==> src/rtl/uint16_calc_arbiter_pkg.sv <==
// Shared types for the two-requester UInt16 calculator arbiter:
// operand type, operation codes, FSM states and the grant rule.
package uint16_calc_arbiter_pkg;

  typedef logic [15:0] uint16_t;

  typedef enum logic [1:0] {
    OP_ADD = 2'd0,
    OP_SUB = 2'd1,
    OP_DIV = 2'd2,
    OP_MUL = 2'd3
  } calc_op_e;

  typedef enum logic [1:0] {
    ST_IDLE = 2'd0,
    ST_EXEC = 2'd1,
    ST_RESP = 2'd2
  } state_e;

  localparam uint16_t DIV_ZERO_RESULT = 16'hFFFF;

  // A lone requester wins outright; on contention the one served less recently wins.
  function automatic logic pick_grant(input logic [1:0] valid, input logic last_grant);
    if (valid == 2'b11) return ~last_grant;
    return valid[1];
  endfunction

endpackage

==> src/rtl/uint16_calc_unit.sv <==
// Combinational UInt16 calculator: wrapping add/sub/mul and unsigned
// truncating divide, with divide-by-zero reported through error.
module uint16_calc_unit
  import uint16_calc_arbiter_pkg::*;
(
  input  uint16_t  a,
  input  uint16_t  b,
  input  calc_op_e op,
  output uint16_t  result,
  output logic     error
);

  always_comb begin
    result = '0;
    error  = 1'b0;
    case (op)
      OP_ADD: result = a + b;
      OP_SUB: result = a - b;
      OP_MUL: result = a * b;
      OP_DIV: begin
        if (b == '0) begin
          result = DIV_ZERO_RESULT;
          error  = 1'b1;
        end else begin
          result = a / b;
        end
      end
    endcase
  end

endmodule

==> src/rtl/uint16_calc_arbiter.sv <==
// Shares one uint16_calc_unit between two requesters: IDLE grants one
// request, EXEC waits LATENCY cycles, RESP holds the result for its owner.
module uint16_calc_arbiter
  import uint16_calc_arbiter_pkg::*;
#(
  parameter int LATENCY = 2
) (
  input  logic             clk,
  input  logic             rst,
  input  logic [1:0]       req_valid,
  output logic [1:0]       req_ready,
  input  logic [1:0][15:0] req_a,
  input  logic [1:0][15:0] req_b,
  input  logic [1:0][1:0]  req_op,
  output logic [1:0]       resp_valid,
  input  logic [1:0]       resp_ready,
  output logic [15:0]      resp_result,
  output logic             resp_error,
  output logic             busy
);

  localparam logic [3:0] LAT_LOAD = 4'(LATENCY);

  state_e   state_q, state_d;
  logic     last_grant_q, last_grant_d;
  logic     owner_q, owner_d;
  logic [3:0] cnt_q, cnt_d;
  uint16_t  a_q, a_d;
  uint16_t  b_q, b_d;
  calc_op_e op_q, op_d;
  uint16_t  result_q, result_d;
  logic     error_q, error_d;

  logic     grant;
  logic     accept;
  logic     resp_done;
  logic     exec_last;
  uint16_t  calc_result;
  logic     calc_error;

  assign grant     = pick_grant(req_valid, last_grant_q);
  assign accept    = (state_q == ST_IDLE) && req_valid[grant];
  assign exec_last = (state_q == ST_EXEC) && (cnt_q == 4'd1);
  assign resp_done = (state_q == ST_RESP) && resp_ready[owner_q];

  uint16_calc_unit u_calc (
    .a      (a_q),
    .b      (b_q),
    .op     (op_q),
    .result (calc_result),
    .error  (calc_error)
  );

  always_ff @(posedge clk or posedge rst) begin
    if (rst) begin
      state_q <= ST_IDLE;
    end else begin
      state_q <= state_d;
    end
  end

  always_comb begin
    state_d = state_q;
    case (state_q)
      ST_IDLE: if (accept)    state_d = ST_EXEC;
      ST_EXEC: if (exec_last) state_d = ST_RESP;
      ST_RESP: if (resp_done) state_d = ST_IDLE;
      default:                state_d = ST_IDLE;
    endcase
  end

  // Operands are captured at grant; the result is sampled on the last EXEC cycle.
  always_comb begin
    last_grant_d = last_grant_q;
    owner_d      = owner_q;
    cnt_d        = cnt_q;
    a_d          = a_q;
    b_d          = b_q;
    op_d         = op_q;
    result_d     = result_q;
    error_d      = error_q;
    if (accept) begin
      a_d          = req_a[grant];
      b_d          = req_b[grant];
      op_d         = calc_op_e'(req_op[grant]);
      owner_d      = grant;
      last_grant_d = grant;
      cnt_d        = LAT_LOAD;
    end
    if (state_q == ST_EXEC) begin
      cnt_d = cnt_q - 4'd1;
      if (exec_last) begin
        result_d = calc_result;
        error_d  = calc_error;
      end
    end
  end

  always_ff @(posedge clk or posedge rst) begin
    if (rst) begin
      last_grant_q <= 1'b1;
      owner_q      <= 1'b0;
      cnt_q        <= '0;
      a_q          <= '0;
      b_q          <= '0;
      op_q         <= OP_ADD;
      result_q     <= '0;
      error_q      <= 1'b0;
    end else begin
      last_grant_q <= last_grant_d;
      owner_q      <= owner_d;
      cnt_q        <= cnt_d;
      a_q          <= a_d;
      b_q          <= b_d;
      op_q         <= op_d;
      result_q     <= result_d;
      error_q      <= error_d;
    end
  end

  // req_ready is masked by rst because IDLE is also the state held during reset.
  always_comb begin
    req_ready  = '0;
    resp_valid = '0;
    if ((state_q == ST_IDLE) && !rst) req_ready[grant] = req_valid[grant];
    if (state_q == ST_RESP)           resp_valid[owner_q] = 1'b1;
  end

  assign resp_result = result_q;
  assign resp_error  = error_q;
  assign busy        = (state_q != ST_IDLE);

endmodule

==> config.mk <==
export PLATFORM = ihp-sg13g2
export DESIGN_NAME = uint16_calc_arbiter
export DESIGN_NICKNAME = d
export VERILOG_FILES = /design/src/rtl/uint16_calc_arbiter_pkg.sv /design/src/rtl/uint16_calc_unit.sv /design/src/rtl/uint16_calc_arbiter.sv
export SDC_FILE = /design/constraint.sdc
export NUM_CORES = 1
export LEC_CHECK = 0
export BUFFER_PORTS_ARGS = -buffer_cell sg13g2_buf_2
export CORE_MARGIN = 20
export CORE_UTILIZATION = 45
export DETAILED_ROUTE_END_ITERATION = 16
export HOLD_SLACK_MARGIN = 0.12
export PLACE_DENSITY = 0.71
export SLEW_MARGIN = 20
export SYNTH_ARGS = -nofsm -noshare
export SYNTH_HDL_FRONTEND = slang
export SYNTH_HIERARCHICAL = 1
export SYNTH_SLANG_ARGS = --single-unit
==> constraint.sdc <==
create_clock -name clk -period 15.35 [get_ports clk]
set_input_delay 1.535 -clock clk [delete_from_list [all_inputs] [get_ports clk]]
set_output_delay 1.535 -clock clk [all_outputs]
set_load 0.05 [all_outputs]
==> ihp-sg13g2_excerpts/config.mk <==
# Excerpt of ihp-sg13g2/config.mk
# A value set with ?= is a default, which the design's own settings replace.
export DONT_USE_CELLS += \
sg13g2_lgcp_1 \
sg13g2_sighold \
sg13g2_slgcp_1 \
sg13g2_dfrbp_2
export IO_PLACER_V ?= Metal2
export IO_PLACER_H ?= Metal3
export CORE_MARGIN ?= 17.5
export PLACE_DENSITY ?= 0.65
export MIN_ROUTING_LAYER    ?= Metal2
export MAX_ROUTING_LAYER    ?= Metal5
==> ihp-sg13g2_excerpts/tech.lef <==
# Excerpt of ihp-sg13g2/lef/sg13g2_tech.lef
LAYER Metal2
  TYPE ROUTING ;
  DIRECTION VERTICAL ;
  PITCH 0.48 ;
  WIDTH 0.20 ;
END Metal2
LAYER Metal3
  TYPE ROUTING ;
  DIRECTION HORIZONTAL ;
  PITCH 0.42 ;
  WIDTH 0.20 ;
END Metal3
LAYER Metal4
  TYPE ROUTING ;
  DIRECTION VERTICAL ;
  PITCH 0.48 ;
  WIDTH 0.20 ;
END Metal4
LAYER Metal5
  TYPE ROUTING ;
  DIRECTION HORIZONTAL ;
  PITCH 0.42 ;
  WIDTH 0.20 ;
END Metal5
# Excerpt of ihp-sg13g2/lef/sg13g2_stdcell.lef
SITE CoreSite
  CLASS CORE ;
  SIZE 0.48 BY 3.78 ;
END CoreSite
==> ihp-sg13g2_excerpts/setRC.tcl <==
# Excerpt of ihp-sg13g2/setRC.tcl
# Resistance in kohm and capacitance in pF, per um of wire. Final timing uses extracted values instead.
set_layer_rc -layer Metal2 -resistance 2.53519E-03 -capacitance 1.69121E-04
set_layer_rc -layer Metal3 -resistance 1.54329E-03 -capacitance 1.82832E-04
set_layer_rc -layer Metal4 -resistance 6.31424E-04 -capacitance 1.66454E-04
set_layer_rc -layer Metal5 -resistance 6.84051E-04 -capacitance 8.57431E-05
set_wire_rc -signal -resistance 2.07259E-03 -capacitance 1.73072E-04
set_wire_rc -clock -resistance 2.48603E-03 -capacitance 1.44812E-04
==> ihp-sg13g2_excerpts/cells.lib <==
/* An excerpt, not the whole library; the values are those that the flow read. It holds, for a
   selection of cell families, the type with the most instances after synthesis (run 1). Some cells
   of the worst setup path after layout (run 1) are included. Some of that path's arcs have their
   delay table, in full. Where several tables fit an arc's edges, the slowest sets its delay; tables
   that set no delay on this path are left out. Other cells, attributes and tables are omitted. */
/* ihp-sg13g2/lib/sg13g2_stdcell_typ_1p20V_25C.lib */
library (sg13g2_stdcell_typ_1p20V_25C) {
  delay_model : table_lookup;
  capacitive_load_unit (1,pf);
  leakage_power_unit : "1pW";
  time_unit : "1ns";
  voltage_unit : "1V";
  input_threshold_pct_fall : 50;
  input_threshold_pct_rise : 50;
  nom_temperature : 25;
  nom_voltage : 1.2;
  output_threshold_pct_fall : 50;
  output_threshold_pct_rise : 50;
  slew_lower_threshold_pct_fall : 20;
  slew_lower_threshold_pct_rise : 20;
  slew_upper_threshold_pct_fall : 80;
  slew_upper_threshold_pct_rise : 80;
  operating_conditions (sg13g2_stdcell_typ_1p20V_25C) {
    process : 1;
    temperature : 25;
    voltage : 1.2;
  }
  lu_table_template (TIMING_DELAY_7x7ds1) {
    variable_1 : input_net_transition;
    variable_2 : total_output_net_capacitance;
  }
  cell (sg13g2_a21oi_1) {
    area : 9.072;
    cell_leakage_power : 114.477;
    pin (Y) {
      direction : "output";
      function : "!((A1*A2)+B1)";
      max_capacitance : 0.3;
    }
    pin (A1) {
      direction : "input";
      capacitance : 0.00301392;
    }
    pin (A2) {
      direction : "input";
      capacitance : 0.00304949;
    }
    pin (B1) {
      direction : "input";
      capacitance : 0.00287829;
    }
  }
  cell (sg13g2_a221oi_1) {
    area : 14.5152;
    pin (Y) {
      direction : "output";
      function : "!((A1*A2)+(B1*B2)+C1)";
      max_capacitance : 0.3;
      timing () {
        related_pin : "B2";
        timing_sense : negative_unate;
        timing_type : combinational;
        when : "(A1 * !A2 * B1 * !C1)";
        cell_rise (TIMING_DELAY_7x7ds1) {
          index_1 ("0.0186, 0.0966, 0.174, 0.3294, 0.6408, 1.263, 2.5074");
          index_2 ("0.001, 0.0234, 0.039, 0.0648, 0.108, 0.18, 0.3");
          values ( \
            "0.107336, 0.3069, 0.444153, 0.670791, 1.05023, 1.68157, 2.73412", \
            "0.136267, 0.33759, 0.475176, 0.70241, 1.08132, 1.71433, 2.76564", \
            "0.157489, 0.364341, 0.502094, 0.729024, 1.10886, 1.74051, 2.79396", \
            "0.190059, 0.415989, 0.55627, 0.784059, 1.16386, 1.79589, 2.8489", \
            "0.23475, 0.5061, 0.657984, 0.894278, 1.27707, 1.90975, 2.9628", \
            "0.292029, 0.639331, 0.81966, 1.08393, 1.48967, 2.13348, 3.18669", \
            "0.375875, 0.83052, 1.06028, 1.38107, 1.84952, 2.54799, 3.6347" \
          );
        }
      }
    }
    pin (A1) {
      direction : "input";
      capacitance : 0.00296655;
    }
    pin (A2) {
      direction : "input";
      capacitance : 0.00300247;
    }
    pin (B1) {
      direction : "input";
      capacitance : 0.00292453;
    }
    pin (B2) {
      direction : "input";
      capacitance : 0.00302059;
    }
    pin (C1) {
      direction : "input";
      capacitance : 0.0028559;
    }
  }
  cell (sg13g2_buf_2) {
    area : 9.072;
    pin (X) {
      direction : "output";
      function : "A";
      max_capacitance : 0.6;
      timing () {
        related_pin : "A";
        timing_sense : positive_unate;
        timing_type : combinational;
        cell_rise (TIMING_DELAY_7x7ds1) {
          index_1 ("0.0186, 0.0966, 0.174, 0.3294, 0.6408, 1.263, 2.5074");
          index_2 ("0.001, 0.0468, 0.078, 0.1296, 0.216, 0.36, 0.6");
          values ( \
            "0.0560683, 0.126202, 0.169967, 0.241918, 0.362315, 0.562233, 0.895548", \
            "0.0935084, 0.164723, 0.20844, 0.280341, 0.400506, 0.601202, 0.934418", \
            "0.117733, 0.190429, 0.234213, 0.306203, 0.42641, 0.626761, 0.960431", \
            "0.152792, 0.229717, 0.272788, 0.344359, 0.46425, 0.664215, 0.997503", \
            "0.200937, 0.287749, 0.330368, 0.401223, 0.520785, 0.719891, 1.05289", \
            "0.26609, 0.368462, 0.411913, 0.48229, 0.601108, 0.800279, 1.13212", \
            "0.354724, 0.48041, 0.528316, 0.600564, 0.719995, 0.917843, 1.24889" \
          );
        }
      }
    }
    pin (A) {
      direction : "input";
      capacitance : 0.00261926;
    }
  }
  cell (sg13g2_nand2_1) {
    area : 7.2576;
    cell_leakage_power : 81.2456;
    pin (Y) {
      direction : "output";
      function : "!(A*B)";
      max_capacitance : 0.3;
    }
    pin (A) {
      direction : "input";
      capacitance : 0.00288593;
    }
    pin (B) {
      direction : "input";
      capacitance : 0.00297812;
    }
  }
  cell (sg13g2_nor2_1) {
    area : 7.2576;
    cell_leakage_power : 82.9235;
    pin (Y) {
      direction : "output";
      function : "!(A+B)";
      max_capacitance : 0.3;
    }
    pin (A) {
      direction : "input";
      capacitance : 0.00304068;
    }
    pin (B) {
      direction : "input";
      capacitance : 0.00291906;
    }
  }
  cell (sg13g2_o21ai_1) {
    area : 9.072;
    cell_leakage_power : 126.64;
    pin (Y) {
      direction : "output";
      function : "!((A1+A2)*B1)";
      max_capacitance : 0.3;
    }
    pin (A1) {
      direction : "input";
      capacitance : 0.00337155;
    }
    pin (A2) {
      direction : "input";
      capacitance : 0.0033406;
    }
    pin (B1) {
      direction : "input";
      capacitance : 0.00320963;
    }
  }
  cell (sg13g2_xnor2_1) {
    area : 14.5152;
    cell_leakage_power : 194.767;
    pin (Y) {
      direction : "output";
      function : "!(A^B)";
      max_capacitance : 0.3;
    }
    pin (A) {
      direction : "input";
      capacitance : 0.00562179;
    }
    pin (B) {
      direction : "input";
      capacitance : 0.00508831;
    }
  }
}
## The excerpt's cells in the synthesized netlist (run 1)

Cells by type:

| library cell | number | total area (sq um) |
|---|---|---|
| nand2_1 | 398 | 2888.5 |
| o21ai_1 | 336 | 3048.2 |
| xnor2_1 | 327 | 4746.5 |
| nor2_1 | 314 | 2278.9 |
| a21oi_1 | 210 | 1905.1 |
| buf_2 | 124 | 1124.9 |
| a221oi_1 | 95 | 1378.9 |
| types not in the excerpt (35) | 1570 | 19208.8 |
| total | 3374 | 36579.8 |

## Slew, load and delay along the final worst setup path (run 1)

Extracted parasitics: loads include the wires, and delays are computed at the effective capacitance, not at the whole load.

- Path kind: register -> register
- Clock arrival at the launching flip-flop: 0.2124 ns

Arc by arc:

| library cell | pins | edge in and out | wire delay to the input (ns) | input slew (ns) | fanout | output load (pF) | arc delay (ns) | arrival at the output (ns) |
|---|---|---|---|---|---|---|---|---|
| dfrbpq_1 | CLK -> Q | rise -> fall | 0.0000 | 0.0235 | 4 | 0.0381 | 0.2434 | 0.4557 |
| or4_1 | B -> X | fall -> fall | 0.0012 | 0.1219 | 5 | 0.0382 | 0.3406 | 0.7976 |
| nor4_2 | C -> Y | fall -> rise | 0.0010 | 0.1470 | 1 | 0.0033 | 0.1399 | 0.9385 |
| buf_2 | A -> X | rise -> rise | 0.0000 | 0.1025 | 6 | 0.0303 | 0.1405 | 1.0791 |
| nand3_1 | C -> Y | rise -> fall | 0.0008 | 0.0725 | 1 | 0.0064 | 0.1084 | 1.1883 |
| a221oi_1 | B2 -> Y | fall -> rise | 0.0001 | 0.1107 | 1 | 0.0060 | 0.1853 | 1.3736 |
| nand3_1 | B -> Y | rise -> fall | 0.0001 | 0.1447 | 4 | 0.0162 | 0.1938 | 1.5675 |
| or4_1 | B -> X | fall -> fall | 0.0002 | 0.1624 | 6 | 0.0256 | 0.3180 | 1.8857 |
| a221oi_1 | A1 -> Y | fall -> rise | 0.0002 | 0.1104 | 3 | 0.0113 | 0.2324 | 2.1183 |
| or3_1 | C -> X | rise -> rise | 0.0001 | 0.2047 | 2 | 0.0091 | 0.1466 | 2.2650 |
| nand4_1 | D -> Y | rise -> fall | 0.0001 | 0.0510 | 1 | 0.0037 | 0.1150 | 2.3801 |
| buf_2 | A -> X | fall -> fall | 0.0000 | 0.0967 | 4 | 0.0192 | 0.1221 | 2.5023 |
| [... 87 more ...] | -- | -- | -- | -- | -- | -- | -- | -- |
| buf_4 | A -> X | rise -> rise | 0.0001 | 0.0689 | 5 | 0.0250 | 0.1173 | 13.5973 |
| a21o_2 | A2 -> X | rise -> rise | 0.0007 | 0.0422 | 4 | 0.0233 | 0.1380 | 13.7360 |
| buf_2 | A -> X | rise -> rise | 0.0001 | 0.0637 | 3 | 0.0187 | 0.1049 | 13.8410 |
| o21ai_1 | A1 -> Y | rise -> fall | 0.0004 | 0.0493 | 2 | 0.0108 | 0.1001 | 13.9415 |
| o21ai_1 | A2 -> Y | fall -> rise | 0.0001 | 0.0872 | 1 | 0.0042 | 0.1079 | 14.0495 |
| nand4_1 | C -> Y | rise -> fall | 0.0000 | 0.0860 | 1 | 0.0109 | 0.1816 | 14.2311 |
| a221oi_1 | B2 -> Y | fall -> rise | 0.0002 | 0.1546 | 2 | 0.0079 | 0.2157 | 14.4471 |
| nor2b_2 | B_N -> Y | rise -> rise | 0.0001 | 0.1700 | 1 | 0.0073 | 0.1592 | 14.6064 |
| o21ai_1 | A1 -> Y | rise -> fall | 0.0001 | 0.0649 | 4 | 0.0151 | 0.1250 | 14.7315 |
| nand4_1 | C -> Y | fall -> rise | 0.0001 | 0.1369 | 1 | 0.0046 | 0.0881 | 14.8197 |
| nand4_1 | C -> Y | rise -> fall | 0.0000 | 0.0622 | 1 | 0.0043 | 0.1203 | 14.9401 |
| mux2_1 | A0 -> X | fall -> fall | 0.0000 | 0.0873 | 1 | 0.0017 | 0.1272 | 15.0673 |

- Arrival time: 15.0674 ns
- Required time: 15.4525 ns
- Slack: 0.3852 ns

==> flow_metrics.env, run 1 <==
export IMPL_outcome="finished, violations left"
export IMPL_failed_checks="fanout limit"
export IMPL_drt_first_pass_iters=5
export IMPL_maxSlewHeadroom_pct=75.2
export IMPL_final_area_um2=38800
export IMPL_grt_pass1_vias=22600
export IMPL_clk_path_buf_depth=2
export IMPL_critical_path_most_common_cell="buf_1"
export IMPL_die_y_um=325
export IMPL_cpMaxStageDelayCell="or4_1"
export IMPL_synth_yosys_seq_area_share_pct=7.90
export IMPL_avgSynthCellArea_um2=10.8
export IMPL_hold_path_class="flop to flop"
export IMPL_fp_row_count=74
export IMPL_clock_skew_final_ns=0.0100
export IMPL_synth_largest_area_cell="xnor2_1"
export IMPL_clock_sinks=59
export IMPL_regToRegEndpoint="resp_result[0]"
export IMPL_post_synth_num_cell_types=42
export IMPL_start_kind="flop"
export IMPL_clk_latency_ns=0.22
export IMPL_fp_dieArea_um2=106000
export IMPL_fp_dieW_um=325
export IMPL_yosysTopAreaCellShare_pct=13.0
export IMPL_fmax_mhz=66.8
export IMPL_tightest_slew_ns=0.621
export IMPL_root_buffer="buf_16"
export IMPL_synth_net_count=3448
export IMPL_cts_tree="built"
export IMPL_synthTopCellsByArea="xnor2_1 (13%), o21ai_1 (8.3%), dfrbpq_1 (7.9%), nand2_1 (7.9%), nor2_1 (6.2%)"
export IMPL_cp_required_ns=15.45
export IMPL_cp_max_fo=8
export IMPL_max_stage_delay_ns=0.34
export IMPL_vias=25900
export IMPL_crit_start="b_q[15]"
export IMPL_wire_per_inst_um=28.8
export IMPL_setup_viol=0
export IMPL_start_util_pct=45.9
export IMPL_netlist_area_um2=36600
export IMPL_finalCritPeriodShare_pct=97.5
export IMPL_ant_nets=0
export IMPL_fin_nets=3717
export IMPL_finalWirelength_um=105000
export IMPL_h_tree_depth=4
export IMPL_dr_first_iter_drc_count=2336
export IMPL_synth_ff_type="dfrbpq_1"
export IMPL_ff_latch_area_um2=2900
export IMPL_track_usage_pct=11.9
export IMPL_place_congestion=0.555
export IMPL_rr_startpoint="b_q[15]"
export IMPL_ys_warn_count=4
export IMPL_diodes=0
export IMPL_synth_seq_cells=59
export IMPL_cts_clk_slew_worst_paths_ns=0.02
export IMPL_reg2reg_depth=110
export IMPL_drv_fanout=1
export IMPL_syn_inst=3374
export IMPL_worstSetupEndpoint="resp_result[0]"
export IMPL_critPathCaptureType="flop"
export IMPL_core_region_area_um2=79600
export IMPL_fill_cells=5008
export IMPL_ios=96
export IMPL_hold_viol_final=0
export IMPL_drive_gt1_share_pct=8.09
export IMPL_multi_input_area_um2=29400
export IMPL_rrSetupSlack_ns=0.39
export IMPL_overflow=0
export IMPL_area_growth_pct=5.93
export IMPL_fin_crit_ns=14.96
export IMPL_grt_max_degree=17
export IMPL_dpl_cell_area_um2=36000
export IMPL_drv_cap=0
export IMPL_drc=0
export IMPL_vias_per_cell=7.11
export IMPL_antenna_found_initial=0
export IMPL_place_hpwl_um=84500
export IMPL_grt_pass1_wl_um=152000
export IMPL_critPathKind="flop to flop"
export IMPL_slew_viol_final=0
export IMPL_critical_path_arrival_ns=15.07
export IMPL_n_tap_cell=0
export IMPL_ctsHoldBuffers=0
export IMPL_cts_made_buffers=17
export IMPL_port_buffers=95
-- cell type report --
type | count | share of cell area (%)
repair buffers | 668 | 13.4
multi-input cells | 2810 | 75.8
clock inverters | 5 | 0.0702
inverters | 87 | 1.23
flip-flops and latches | 59 | 7.48
clock buffers | 17 | 1.99
-- timing repair --
action | in CTS | in global routing
setup buffers | 23 | 189
endpoints found under the setup margin | 1 | 2
pin swaps | 13 | 100
resized for setup | 2 | 64
-- sequential cells by signal, summed over array words and instances (netlist names) --
signal / cells
last_grant_q: 1
resp_result: 16
op_q: 2
cnt_q: 4
state_q: 2
resp_error: 1
a_q: 16
owner_q: 1
b_q: 16
-- cell families (layout without fill, tap and decap cells) --
kind of cell              count (synthesis)  count (layout)  synth area share (%)
AOI/OAI and AO/OA                       786             786                  22.1
xor gates and xnor gates                401             401                  15.9
buffers and inverters                   505             777                  12.5
DFF                                      59              59                  7.90
muxes                                    61              61                  3.12
and+or+nand+nor                        1562            1562                  38.4
-- metrics by stage --
step | setup TNS, ns | util, % | hold WS (ns) | setup slack (ns) | cells
after CTS | 0 | 46.5 | 0.311 | 0.0203 | 3458
after global placement | -0.0747 | 45.2 | 0.299 | -0.0747 | 3413
after floorplan | 0 | - | 0.282 | 1.93 | 3374
after detailed placement | -0.498 | 45.2 | 0.306 | -0.498 | 3413
after global routing | -0.417 | 48.7 | 0.330 | -0.417 | 3646
final | 0 | 48.7 | 0.311 | 0.385 | 3646
-- layout by cell type (no fill, tap or decap), types with 9 or more instances in the layout --
cell type,Yosys,routed
nor4_2,17,26
nand2_2,7,9
a21oi_1,210,203
buf_1,206,513
and2_1,89,87
nand2b_1,63,61
a21oi_2,12,19
nand3b_1,20,20
mux2_1,52,50
mux2_2,8,10
nor3_1,91,82
nand2_1,398,396
nand4_1,138,138
a21o_1,75,72
inv_1,86,91
nor2_1,314,310
o21ai_1,336,336
nand3_1,157,157
and3_1,28,27
and4_1,22,20
buf_16,2,17
xor2_1,74,74
and3_2,8,9
nor2b_1,32,30
buf_2,124,144
or2_1,68,67
dfrbpq_1,59,54
xnor2_1,327,327
buf_4,71,10
nor3_2,5,14
nor2_2,8,12
or4_1,25,25
or3_1,27,27
a221oi_1,95,95
a22oi_1,56,56
nor4_1,41,32
-- critical path: cells and delay by family (launching register included) --
kind	cells	cell delay (ns)
buffers and inverters	35	3.64
AO/OA/AOI/OAI	37	4.90
XOR/XNOR	3	0.55
AND/OR/NAND/NOR	32	5.01
multiplexers	3	0.50
flip-flops	1	0.24
-- synthesized netlist by cell type, drive strengths merged (74+ instances only) --
cell type,count
nand3,157
o21ai,336
xnor2,327
nand2,405
inv,87
a21o,77
a221oi,95
nor2,322
nor3,96
and2,89
a21oi,222
nand4,138
buf,418
xor2,74
-- routing by layer --
metal	wire length, um	vias up	GRT usage [%]
Metal1	-	12200	-
Metal2	47400	12000	28.1
Metal3	47100	1627	19.9
Metal4	10000	71	0.469
Metal5	597	-	0.0869
-- worst min-delay path by stage --
stage	start	end	slack, ns	cells after the start
after floorplan	cnt_q[1]	cnt_q[1]	0.28	2
after global placement	cnt_q[1]	cnt_q[1]	0.30	2
after detailed placement	cnt_q[1]	cnt_q[1]	0.31	2
after CTS	cnt_q[1]	cnt_q[1]	0.31	2
after global routing	resp_result[4]	resp_result[4]	0.33	1
final	cnt_q[1]	cnt_q[1]	0.31	2
Power of run 1 is not shown: default switching activity piles up to over one toggle a cycle in this logic, so the estimate is an artifact.
==> inputs of run 2 (changes only) <==
--- a/config.mk
+++ b/config.mk
@@ -5,12 +5,14 @@
 export SDC_FILE = /design/constraint.sdc
 export NUM_CORES = 1
 export LEC_CHECK = 0
+export ABC_AREA = 1
 export BUFFER_PORTS_ARGS = -buffer_cell sg13g2_buf_2
 export CORE_MARGIN = 20
-export CORE_UTILIZATION = 45
+export CORE_UTILIZATION = 35
 export DETAILED_ROUTE_END_ITERATION = 16
+export GPL_TIMING_DRIVEN = 0
 export HOLD_SLACK_MARGIN = 0.12
-export PLACE_DENSITY = 0.71
+export PLACE_DENSITY = 0.61
 export SLEW_MARGIN = 20
 export SYNTH_ARGS = -nofsm -noshare
 export SYNTH_HDL_FRONTEND = slang
==> run 2 against run 1 <==
  * The run ends with fanout limit, setup timing unresolved
  * Area after synthesis fell by 28%
  * Via count decreased by 33%
  * Routed wire length decreased by 28%
  * Register-to-register slack worse by 0.61 ns
  * Highest routed layer unchanged
  * Hold slack lost 0.0048 ns
==> flow_metrics.env, run 2 <==
export IMPL_critPathCaptureType="flop"
export IMPL_cp_max_fo=8
export IMPL_grt_pass1_vias=16100
export IMPL_overflow=0
export IMPL_clock_skew_final_ns=0.0136
export IMPL_fp_dieArea_um2=98400
export IMPL_critical_path_most_common_cell="nand2_2"
export IMPL_fmax_mhz=64.2
export IMPL_layout_cells_most_common_list="nand2_1 (513), buf_1 (412), nor2_1 (229), inv_1 (195), xnor2_1 (173)"
export IMPL_dr_first_iter_drc_count=1078
export IMPL_root_buffer="buf_8"
export IMPL_hold_path_class="flop to flop"
export IMPL_place_hpwl_um=60900
export IMPL_h_tree_depth=4
export IMPL_start_util_pct=35.8
export IMPL_synth_yosys_seq_area_share_pct=11.0
export IMPL_critical_path_arrival_ns=15.76
export IMPL_clk_path_buf_depth=2
export IMPL_ctsHoldBuffers=0
export IMPL_grt_setup_unrepaired="true"
export IMPL_diodes=0
export IMPL_synthTopCellsByArea="nand2_1 (15%), dfrbpq_1 (11%), xnor2_1 (9.6%), xor2_1 (7.2%), nor2_1 (7.0%)"
export IMPL_slew_viol_final=0
export IMPL_area_growth_pct=19.8
export IMPL_fp_dieW_um=314
export IMPL_start_kind="flop"
export IMPL_synth_comb_area_leader="simple AND/OR/NAND/NOR gates"
export IMPL_ios=96
export IMPL_avgSynthCellArea_um2=10.8
export IMPL_synth_xor_area_share_pct=16.8
export IMPL_clock_sinks=59
export IMPL_maxSlewHeadroom_pct=82.0
export IMPL_drive_gt1_share_pct=18.2
export IMPL_ys_warn_count=4
export IMPL_failed_checks="fanout limit, setup timing"
export IMPL_fp_row_count=71
export IMPL_track_usage_pct=9.56
export IMPL_vias=17400
export IMPL_grt_pass1_wl_um=110000
export IMPL_fin_crit_ns=15.58
export IMPL_n_tap_cell=0
export IMPL_finalWirelength_um=75500
export IMPL_fin_nets=3029
export IMPL_rr_startpoint="b_q[13]"
export IMPL_synth_most_common_cell="nand2_1"
export IMPL_cts_made_buffers=17
export IMPL_drt_first_pass_iters=5
export IMPL_drv_fanout=1
export IMPL_synth_seq_cells=59
export IMPL_synth_ff_type="dfrbpq_1"
export IMPL_hold_viol_final=0
export IMPL_core_region_area_um2=73300
export IMPL_synthSimpleGateAreaFrac_pct=43.6
export IMPL_crit_start="b_q[13]"
export IMPL_netlist_area_um2=26200
export IMPL_synth_mux_area_share_pct=1.18
export IMPL_final_common_cell="nand2_1"
export IMPL_wire_per_inst_um=25.5
export IMPL_layout_setup_ws_ns=-0.225
export IMPL_vias_per_cell=5.87
export IMPL_synthTopCellsByCount="nand2_1 (531), nor2_1 (253), inv_1 (196)"
export IMPL_syn_inst=2438
export IMPL_post_place_ws_ns=-2.62
export IMPL_cp_required_ns=15.53
export IMPL_antenna_found_initial=0
export IMPL_cpMaxStageDelayCell="dfrbpq_2"
export IMPL_setup_viol=1
export IMPL_outcome="finished, violations left"
export IMPL_synth_compound_area_share_pct=12.8
export IMPL_port_buffers=95
export IMPL_critPathKind="flop to flop"
export IMPL_tightest_slew_ns=0.452
export IMPL_hold_start="cnt_q[2]"
export IMPL_ant_nets=0
export IMPL_grt_max_degree=17
export IMPL_synth_largest_area_cell="nand2_1"
export IMPL_synth_net_count=2512
export IMPL_clk_latency_ns=0.30
export IMPL_die_y_um=314
export IMPL_final_util_pct=42.8
export IMPL_cts_clk_slew_worst_paths_ns=0.03
export IMPL_drv_cap=0
export IMPL_yosysTopAreaCellShare_pct=14.7
export IMPL_max_stage_delay_ns=0.20
export IMPL_place_congestion=0.559
export IMPL_cts_tree="built"
export IMPL_post_synth_num_cell_types=37
export IMPL_finalCritPeriodShare_pct=101
export IMPL_drc=0
==> run 2: cell types whose count changed in the layout (fill, tap and decap cells not counted), sizes merged, moves of 56 or more <==
cell / delta
xnor2: -154
or2: -59
nor4: -57
nand4: -133
and2: -60
nor2b: +64
a21o: -59
a221oi: -92
nor3: -80
nand2: +242
xor2: +56
o21ai: -239
inv: +146
==> run 2: critical path: cells and delay by family, from the launching register on <==
family	cells	cell delay (ns)
buffers and inverters	49	3.72
and+or+nand+nor	122	9.52
muxes	1	0.12
DFF	1	0.20
xor gates and xnor gates	4	0.53
AOI/OAI and AO/OA	15	1.37
==> run 2: cell type report <==
type / instances / area, um2
Timing Repair Buffer: 505 / 4280
Fill cell: 4822 / 41900
Multi-Input combinational cell: 2025 / 19700
Buffer: 114 / 2270
Clock inverter: 5 / 27.2
Clock buffer: 17 / 749
Inverter: 233 / 1460
Sequential cell: 59 / 2900
==> run 2: through the flow <==
step                setup TNS, ns  cells  area, um2  hold WS [ns]
detailed placement          -4.76   2631      27800         0.296
finish                     -0.225   2958      31400         0.306
floorplan                       0   2438      26200         0.275
global placement                0   2533      27100         0.293
global route                -2.32   2958      31400         0.326
CTS                        -0.457   2795      29800         0.305
==> run 2: final timing paths <==
path                                       end  slack, ns  cells past startpoint
worst max-delay path            resp_result[0]      -0.23                    191
worst min-delay path                  cnt_q[2]       0.31                      2
worst max register to register  resp_result[0]      -0.23                    191
worst min register to register        cnt_q[2]       0.31                      2
max in group asynchronous              a_q[15]      13.04                      5
min in group asynchronous       resp_result[3]       1.75                      3
==> run 2: cell families after synthesis <==
| group | after synthesis |
|---|---|
| compound gates | 339 |
| xor+xnor | 303 |
| buf+inv | 354 |
| flops | 59 |
| mux | 17 |
| simple gates | 1366 |
==> run 2: repair_timing <==
action | in CTS | in global routing
setup buffers | 142 | 189
endpoints found under the setup margin | 2 | 3
pin swaps | 37 | 78
resized for setup | 51 | 84
endpoints found under the hold margin | 0 | 0
==> run 2: routing by layer <==
| layer | global-route usage, % | wire (um) |
|---|---|---|
| Metal5 | 0 | 184 |
| Metal2 | 22.0 | 36400 |
| Metal4 | 0.980 | 5180 |
| Metal3 | 16.0 | 33800 |
Power of run 2 is left out for the same reason.
